$ cat config.mk
export PLATFORM = ihp-sg13g2
export DESIGN_NAME = tdc_mux_delay_core
export DESIGN_NICKNAME = d
export VERILOG_FILES = /design/src/rtl/tdc_mux_delay_core.sv
export SDC_FILE = /design/constraint.sdc
export NUM_CORES = 1
export LEC_CHECK = 0
export ABC_AREA = 1
export BUFFER_PORTS_ARGS = -buffer_cell sg13g2_buf_2
export CAP_MARGIN = 10
export CELL_PAD_IN_SITES_DETAIL_PLACEMENT = 1
export CELL_PAD_IN_SITES_GLOBAL_PLACEMENT = 1
export CORE_MARGIN = 24
export CORE_UTILIZATION = 30
export DETAILED_ROUTE_END_ITERATION = 16
export PLACE_DENSITY = 0.67
export SKIP_LAST_GASP = 1
export SYNTH_ARGS = -nofsm -noshare
export SYNTH_HDL_FRONTEND = slang
export SYNTH_SLANG_ARGS = --single-unit
$ cat constraint.sdc
create_clock -name clk_i -period 3.2 [get_ports clk_i]
set_clock_uncertainty 0.15 [all_clocks]
set_input_delay 0.64 -clock clk_i [delete_from_list [all_inputs] [get_ports clk_i]]
set_output_delay 0.64 -clock clk_i [all_outputs]
set_load 0.02 [all_outputs]
$ cat src/rtl/tdc_mux_delay_core.sv
// Delay-line TDC core: launch edge ripples through N mux/buffer taps, all taps captured and popcounted.
// Latency: taps/val_in at capture edge k appear on hw_o/val_out_o after edge k+N_SYNC+1.
// Backpressure: none; one sample per clock, val_out_o only tags the hw_o stream.
module tdc_mux_delay_core #(
  parameter int    N          = 64,
  parameter string DL_TYPE    = "DMUX",
  parameter int    N_SYNC     = 1,
  parameter string POP_METHOD = "SV"
) (
  input  logic                 clk_i,
  input  logic                 rst_ni,
  input  logic                 en_i,
  input  logic                 val_in_i,
  input  logic                 pg_src_i,
  input  logic                 pg_bypass_i,
  input  logic                 pg_in_i,
  input  logic                 pg_tog_i,
  output logic [$clog2(N):0]   hw_o,
  output logic                 val_out_o
);

  localparam int HW_W = $clog2(N) + 1;

  // Reject unsupported configurations at elaboration time.
  if (N < 2 || (N & (N - 1)) != 0) begin : g_bad_n
    $error("tdc_mux_delay_core: N must be a power of two >= 2");
  end
  if (N_SYNC < 1) begin : g_bad_sync
    $error("tdc_mux_delay_core: N_SYNC must be >= 1");
  end
  if (DL_TYPE != "DMUX" && DL_TYPE != "BUF") begin : g_bad_dl
    $error("tdc_mux_delay_core: DL_TYPE must be DMUX or BUF");
  end
  if (POP_METHOD != "SV" && POP_METHOD != "TREE") begin : g_bad_pop
    $error("tdc_mux_delay_core: POP_METHOD must be SV or TREE");
  end

  // ---------------------------------------------------------------------------
  // Launch source
  // ---------------------------------------------------------------------------
  logic tog_q, tog_d;
  logic src;

  // Internal toggle source flips on request while enabled.
  always_comb begin
    tog_d = tog_q;
    if (en_i && pg_tog_i) tog_d = ~tog_q;
  end

  // Toggle source register.
  always_ff @(posedge clk_i or negedge rst_ni) begin
    if (!rst_ni) tog_q <= 1'b0;
    else         tog_q <= tog_d;
  end

  assign src = pg_src_i ? tog_q : pg_in_i;

  // Edge pulse generator: src XOR a 4-inverter delayed copy of itself gives a
  // narrow pulse per edge. The chain is kept so synthesis cannot fold it to 0.
  (* keep = "true", dont_touch = "true" *) logic pg_d0;
  (* keep = "true", dont_touch = "true" *) logic pg_d1;
  (* keep = "true", dont_touch = "true" *) logic pg_d2;
  (* keep = "true", dont_touch = "true" *) logic pg_d3;
  logic dl_in;

  assign pg_d0 = ~src;
  assign pg_d1 = ~pg_d0;
  assign pg_d2 = ~pg_d1;
  assign pg_d3 = ~pg_d2;
  assign dl_in = pg_bypass_i ? src : (src ^ pg_d3);

  // ---------------------------------------------------------------------------
  // Delay line: each stage is its own kept net so the chain is never collapsed.
  // ---------------------------------------------------------------------------
  logic [N-1:0] tap;

  for (genvar i = 0; i < N; i++) begin : g_dl
    (* keep = "true", dont_touch = "true" *) logic t;
    logic prev;
    if (i == 0) begin : g_first
      assign prev = dl_in;
    end else begin : g_next
      assign prev = g_dl[i-1].t;
    end
    if (DL_TYPE == "DMUX") begin : g_mux
      assign t = en_i ? prev : 1'b0;
    end else begin : g_buf
      assign t = prev & en_i;
    end
    assign tap[i] = t;
  end

  // ---------------------------------------------------------------------------
  // Capture and synchroniser; cap_q may go metastable, only sync output is used.
  // ---------------------------------------------------------------------------
  logic [N-1:0]      cap_q;
  logic              val_c_q;
  logic [N-1:0]      sync_q [N_SYNC];
  logic [N_SYNC-1:0] val_s_q;

  // Capture stage followed by N_SYNC synchroniser stages on taps and valid.
  always_ff @(posedge clk_i or negedge rst_ni) begin
    if (!rst_ni) begin
      cap_q   <= '0;
      val_c_q <= 1'b0;
      val_s_q <= '0;
      for (int s = 0; s < N_SYNC; s++) sync_q[s] <= '0;
    end else begin
      cap_q      <= tap;
      val_c_q    <= val_in_i;
      sync_q[0]  <= cap_q;
      val_s_q[0] <= val_c_q;
      for (int s = 1; s < N_SYNC; s++) begin
        sync_q[s]  <= sync_q[s-1];
        val_s_q[s] <= val_s_q[s-1];
      end
    end
  end

  // ---------------------------------------------------------------------------
  // Hamming weight of the last synchroniser stage
  // ---------------------------------------------------------------------------
  logic [HW_W-1:0] hw_d;
  logic [N-1:0]    pop_in;

  assign pop_in = sync_q[N_SYNC-1];

  if (POP_METHOD == "TREE") begin : g_pop_tree
    logic [HW_W-1:0] acc [N];
    // Pairwise adder tree reduced in place, one level per halving.
    always_comb begin
      for (int i = 0; i < N; i++) acc[i] = {{(HW_W-1){1'b0}}, pop_in[i]};
      for (int w = N / 2; w >= 1; w = w / 2) begin
        for (int j = 0; j < w; j++) acc[j] = acc[2*j] + acc[2*j+1];
      end
      hw_d = acc[0];
    end
  end else begin : g_pop_sv
    // Straight count-ones loop.
    always_comb begin
      hw_d = '0;
      for (int i = 0; i < N; i++) hw_d = hw_d + {{(HW_W-1){1'b0}}, pop_in[i]};
    end
  end

  logic [HW_W-1:0] hw_q;
  logic            val_out_q;

  // Output register: weight and its aligned valid tag.
  always_ff @(posedge clk_i or negedge rst_ni) begin
    if (!rst_ni) begin
      hw_q      <= '0;
      val_out_q <= 1'b0;
    end else begin
      hw_q      <= hw_d;
      val_out_q <= val_s_q[N_SYNC-1];
    end
  end

  assign hw_o      = hw_q;
  assign val_out_o = val_out_q;

endmodule

==> qor.yml, run 1 <==
outcome: "did not finish"
stop_stage: "2_4_floorplan_pdn"
tool.error: "[ERROR PDN-0185] Insufficient width (48.96 um) to add straps on layer TopMetal1 in grid \"grid\" with total strap width 40.0 um and offset 13.6 um."
die_w_um: 97.25
synthCells: 22
start_util_pct: 32.76
synth_area_sq_um: 727.6
fp.dieH_um: 97.25
avgSynthCellArea_sq_um: 33.07
ys.warnings.count: 273
fp-row-count: 12
==> run 2: changes to the inputs <==
--- a/config.mk
+++ b/config.mk
@@ -8,12 +8,10 @@
 export ABC_AREA = 1
 export BUFFER_PORTS_ARGS = -buffer_cell sg13g2_buf_2
 export CAP_MARGIN = 10
-export CELL_PAD_IN_SITES_DETAIL_PLACEMENT = 1
-export CELL_PAD_IN_SITES_GLOBAL_PLACEMENT = 1
-export CORE_MARGIN = 24
-export CORE_UTILIZATION = 30
+export CORE_AREA = 24 24 115 118
 export DETAILED_ROUTE_END_ITERATION = 16
-export PLACE_DENSITY = 0.67
+export DIE_AREA = 0 0 139 142
+export PLACE_DENSITY_LB_ADDON = 0.15
 export SKIP_LAST_GASP = 1
 export SYNTH_ARGS = -nofsm -noshare
 export SYNTH_HDL_FRONTEND = slang
==> run 2 against run 1 <==
  * The run now ends clean
  * Synthesized area unchanged
  * Synthesized cell count unchanged
==> qor.yml, run 2 <==
fin_nets: 55
viasPerCell: 4.348
cap_violations: 0
tns_ns: 0
hold_viol: 0
crit_type: "flip-flop to output port"
portBuffers: 15
start_kind: "flip-flop"
grt_pass1_vias: 254
r2r-start: "tog_q$_DFFE_PN0P_"
grt-ovfl-total: 0
cts_buffer_depth: 2
setup_violations: 0
hp-start: "pop_in[62]$_DFF_PN0_"
cp_max_fo: 1
max-vdd-ir-drop_uv: 681.8
core-area_sq_um: 8230
synth_area_sq_um: 727.6  # unchanged
slowest_stage: "dfrbpq_1"
clk_latency_ns: 0.17
ioPinCount: 16
pre_cts_ws_ns: 1.879
power_density_nw_per_um2: 340.4
start_util_pct: 8.840  # -24 points
tap_cells: 0
place_area_sq_um: 899.9
cts_resized: 0
route.detailed.drc: 0
crit_buf_inv: 1
fp.dieH_um: 142  # +46%
clk_pin_slew_ns: 0.04
cts_root_buf: "buf_4"
drv_fanout: 0
hold_end: "hw_o[6]$_DFF_PN0_"
largest_reg_flops: 7
hold_class: "flip-flop to flip-flop"
cts_sinks: 13
final_max_slew_viol_count: 0
p_leak_nw: 457.8
fp-row-count: 24  # +12
globalplace.congestion: 0.4830
holdWs_ns: 0.04634
finalInstanceArea_sq_um: 948.9
instances_no_fill: 46
detail_route.wirelength.metal2_um: 443
grt_max_degree: 9
cpLargestDelayFamily: "flip-flops"
vias: 200
drtAntennaViolNets: 0
outcome: "completed"
wl_per_cell_um: 26.93
htreeDepth: 1
routed-wl-metal4_um: 0
area_growth_pct: 30.42
crit_arrival_ns: 0.45
required_ns: 2.41
grtUsageTotal_pct: 1.030
r2r_end: "cap_q[24]$_DFF_PN0_"
dp_hpwl_um: 1055
first_pass_iters: 2
hold_path_depth: 0
cts_buffers: 3
synthCells: 22  # unchanged
ys.warnings.count: 273  # unchanged
avgSynthCellArea_sq_um: 33.07  # unchanged
cp.depth: 1
finalWirelength_um: 1239
period_share_pct: 38.76
postCtsHoldBufs: 0
fp.dieArea_sq_um: 19740
worst_slew_pin_slew_ns: 0.2067
fmax_mhz: 806.2
setup_slack_ns: 1.960
mostFrequentLayoutCells: "buf_2, dfrbpq_1, tielo"
final_common_cell: "buf_2"
r2r_setup_slack_ns: 2.61
path_cells: "buf_2"
die_w_um: 139  # +43%
ff2ff_path_depth: 2
diodes: 0
cp-end-kind: "output port"
grt_pass1_wl_um: 1850
dp_cells: 42
dr.first_iter.drc_count: 2
relSlewSlack_pct: 91.76
antenna_found_initial: 0
slowest_delay_ns: 0.18
wl_metal3_um: 795
fin_crit_ns: 1.240
rsz0062_at_grt: "false"
cts_tree: "done"
cts_setup_buffers: 0
drive_gt1_share_pct: 47.83
## run 2: worst register-to-register path: stages (launching register included)
cell	delay [ns]
dfrbpq_1	0.21
nand2_2	0.05
a21oi_2	0.06
## run 2: layout make-up
type | count | area, sq um
fill | 614 | 7281
sequential | 13 | 636.9
timing repair buffer | 16 | 143.3
multi-input combinational | 6 | 65.32
clock buffer | 3 | 43.55
tie | 6 | 43.55
inverter | 1 | 10.89
clock inverter | 1 | 5.443
## run 2: worst max path at each step
stage | from | endpoint | slack (ns)
after floorplan | pg_tog_i | tog_q$_DFFE_PN0P_ | 2.16
after global placement | rst_ni | pop_in[62]$_DFF_PN0_ | 1.88
after detailed placement | rst_ni | hw_o[6]$_DFF_PN0_ | 1.88
after CTS | hw_o[0]$_DFF_PN0_ | hw_o[0] | 1.94
after global routing | hw_o[4]$_DFF_PN0_ | hw_o[4] | 1.92
final | hw_o[4]$_DFF_PN0_ | hw_o[4] | 1.96
## run 2: metrics by stage
stage	utilization, %	total power (W)
after floorplan	-	0.0002487
after global placement	10.93	0.0002601
after detailed placement	10.93	0.0002600
after CTS	11.53	0.0003276
after global routing	11.53	0.0003361
final	11.53	0.0003230
## run 2: per-layer routing
metal,part of all wire [%],global-route usage (%)
Metal5,0,0
Metal4,0,0
Metal3,64,2.225
Metal2,36,1.817
## run 2: power by group
group,switching [W],internal [W]
logic,0.00000980,0.00000873
registers,0.00000409,0.000233
clock network,0.0000310,0.0000354
Power figures use the tool's default switching activity.
==> run 3: changes to the inputs <==
--- a/config.mk
+++ b/config.mk
@@ -5,7 +5,7 @@
 export SDC_FILE = /design/constraint.sdc
 export NUM_CORES = 1
 export LEC_CHECK = 0
-export ABC_AREA = 1
+export ABC_AREA = 0
 export BUFFER_PORTS_ARGS = -buffer_cell sg13g2_buf_2
 export CAP_MARGIN = 10
 export CORE_AREA = 24 24 115 118
==> constraint.sdc (replaced) <==
create_clock -name clk_i -period 1.19 [get_ports clk_i]
set_clock_uncertainty 0.15 [all_clocks]
set_input_delay 0.238 -clock clk_i [delete_from_list [all_inputs] [get_ports clk_i]]
set_output_delay 0.238 -clock clk_i [all_outputs]
set_load 0.02 [all_outputs]
==> run 3 against run 2 <==
  * Synthesized area down 3.0%
  * Via count down 1.5%
  * Critical path depth stayed put
  * Non-clock buffer count up 2
  * Die area unchanged
  * Total power increased to 2.7 times the previous value
  * Critical path type unchanged
  * Critical endpoint is now hw_o[5]
  * Highest routed layer unchanged
==> qor.yml, run 3 <==
cts_root_buf: "buf_4"
hold_path_depth: 0  # unchanged
clk_latency_ns: 0.17  # about the same
period_share_pct: 70.67
outcome: "completed"
routed-wl-metal4_um: 0  # unchanged
drive_gt1_share_pct: 44.44  # -3.4 points
grt-ovfl-total: 0  # unchanged
area_growth_pct: 34.96
grt_pass1_wl_um: 1807  # -2.3%
cp_max_fo: 1  # unchanged
ys.warnings.count: 273  # unchanged
dp_cells: 40  # -4.8%
max-vdd-ir-drop_uv: 2587  # +280%
fp.dieH_um: 142  # unchanged
start_util_pct: 8.576  # -0.26 points
cp.depth: 1  # unchanged
p_leak_nw: 457.6  # about the same
crit_type: "flip-flop to output port"
cts_resized: 0  # unchanged
instances_no_fill: 45  # -2.2%
cts_sinks: 13  # unchanged
cpLargestDelayFamily: "flip-flops"
viasPerCell: 4.378  # +0.69%
hold_class: "flip-flop to flip-flop"
path_cells: "buf_2"
globalplace.congestion: 0.4763  # -1.4%
grt_max_degree: 8  # -1
mostFrequentLayoutCells: "buf_2, dfrbpq_1, tielo"
drv_fanout: 0  # unchanged
fin_crit_ns: 0.8410
finalWirelength_um: 1296  # +4.6%
setup_violations: 0  # unchanged
postCtsHoldBufs: 1  # +1
power_density_nw_per_um2: 925.2  # +170%
dp_hpwl_um: 1102  # +4.4%
ff2ff_path_depth: 2  # unchanged
tns_ns: 0  # unchanged
portBuffers: 15  # unchanged
dr.first_iter.drc_count: 5  # +3
rsz0062_at_grt: "false"
grt_pass1_vias: 229  # -9.8%
fmax_mhz: 1189
cap_violations: 0  # unchanged
synth_area_sq_um: 705.8  # -3.0%
antenna_found_initial: 0  # unchanged
clk_pin_slew_ns: 0.05  # about the same
first_pass_iters: 2  # unchanged
slowest_stage: "dfrbpq_1"
relSlewSlack_pct: 96.15  # +4.4 points
worst_slew_pin_slew_ns: 0.09656  # -0.1102 ns
largest_reg_flops: 7  # unchanged
slowest_delay_ns: 0.18  # about the same
crit_arrival_ns: 0.45  # about the same
core-area_sq_um: 8230  # unchanged
fp.dieArea_sq_um: 19740  # unchanged
route.detailed.drc: 0  # unchanged
wl_metal3_um: 657  # -17%
cts_buffer_depth: 2  # unchanged
tap_cells: 0  # unchanged
post-route-util_pct: 11.57  # +0.044 points
grtUsageTotal_pct: 1.040  # +0.010 points
htreeDepth: 1  # unchanged
cp-end-kind: "output port"
vias: 197  # -1.5%
cts_tree: "done"
required_ns: 0.80  # -1.61 ns
fp-row-count: 24  # unchanged
cts_setup_buffers: 0  # unchanged
diodes: 0  # unchanged
wl_per_cell_um: 28.80  # +6.9%
fin_nets: 54  # -1.8%
avgSynthCellArea_sq_um: 37.15  # +12%
hold_viol: 0  # unchanged
final_common_cell: "buf_2"
drtAntennaViolNets: 0  # unchanged
detail_route.wirelength.metal2_um: 639  # +44%
crit_buf_inv: 1  # unchanged
cts_buffers: 3  # unchanged
power_w: 0.0008814  # +170%
final_max_slew_viol_count: 0  # unchanged
nFillCells: 620  # +0.98%
die_w_um: 139  # unchanged
ioPinCount: 16  # unchanged
start_kind: "flip-flop"
synthCells: 19  # -14%
-- run 3: layout make-up --
| class | instances | area, sq um | share of cell area, % |
|---|---|---|---|
| multi-input cells | 4 | 54.43 | 5.714 |
| repair buffers | 18 | 168.7 | 17.71 |
| flip-flops and latches | 13 | 636.9 | 66.86 |
| clock buffers | 3 | 43.55 | 4.571 |
| tie cells | 6 | 43.55 | 4.571 |
| clock inverters | 1 | 5.443 | 0.5714 |
-- run 3: path summary, 6_finish.rpt --
| path | from | slack [ns] | to |
|---|---|---|---|
| worst max-delay path | hw_o[5]$_DFF_PN0_ | 0.35 | hw_o[5] |
| worst min-delay path | val_s_q$_DFF_PN0_ | 0.05 | val_out_o$_DFF_PN0_ |
| worst max register to register | tog_q$_DFFE_PN0P_ | 0.50 | cap_q[24]$_DFF_PN0_ |
| worst min register to register | val_s_q$_DFF_PN0_ | 0.05 | val_out_o$_DFF_PN0_ |
| max in group asynchronous | rst_ni | 0.58 | hw_o[3]$_DFF_PN0_ |
| min in group asynchronous | rst_ni | 0.15 | hw_o[4]$_DFF_PN0_ |
-- run 3: routing by layer --
layer   GRT usage (%)  share of wire (%)  vias to the layer above
Metal3          2.047                 51                        0
Metal1              -                  -                      116
Metal2          2.104                 49                       81
Metal4              0                  0                        0
Metal5              0                  0                        -
-- run 3: stage by stage --
step | hold WS [ns] | area [sq um] | setup slack [ns]
after CTS | 0.04948 | 952.6 | 0.3303
after global routing | 0.05130 | 952.6 | 0.3094
after detailed placement | 0.03422 | 887.2 | 0.3681
final | 0.04723 | 952.6 | 0.3490
after global placement | 0.03427 | 887.2 | 0.3475
after floorplan | 0.03358 | 742.1 | 0.4515
-- run 3: power breakdown --
group	switching (W)	total, W	internal (W)
registers	0.0000104	0.000640	0.000630
clock network	0.0000893	0.000185	0.0000955
logic	0.0000249	0.0000557	0.0000308
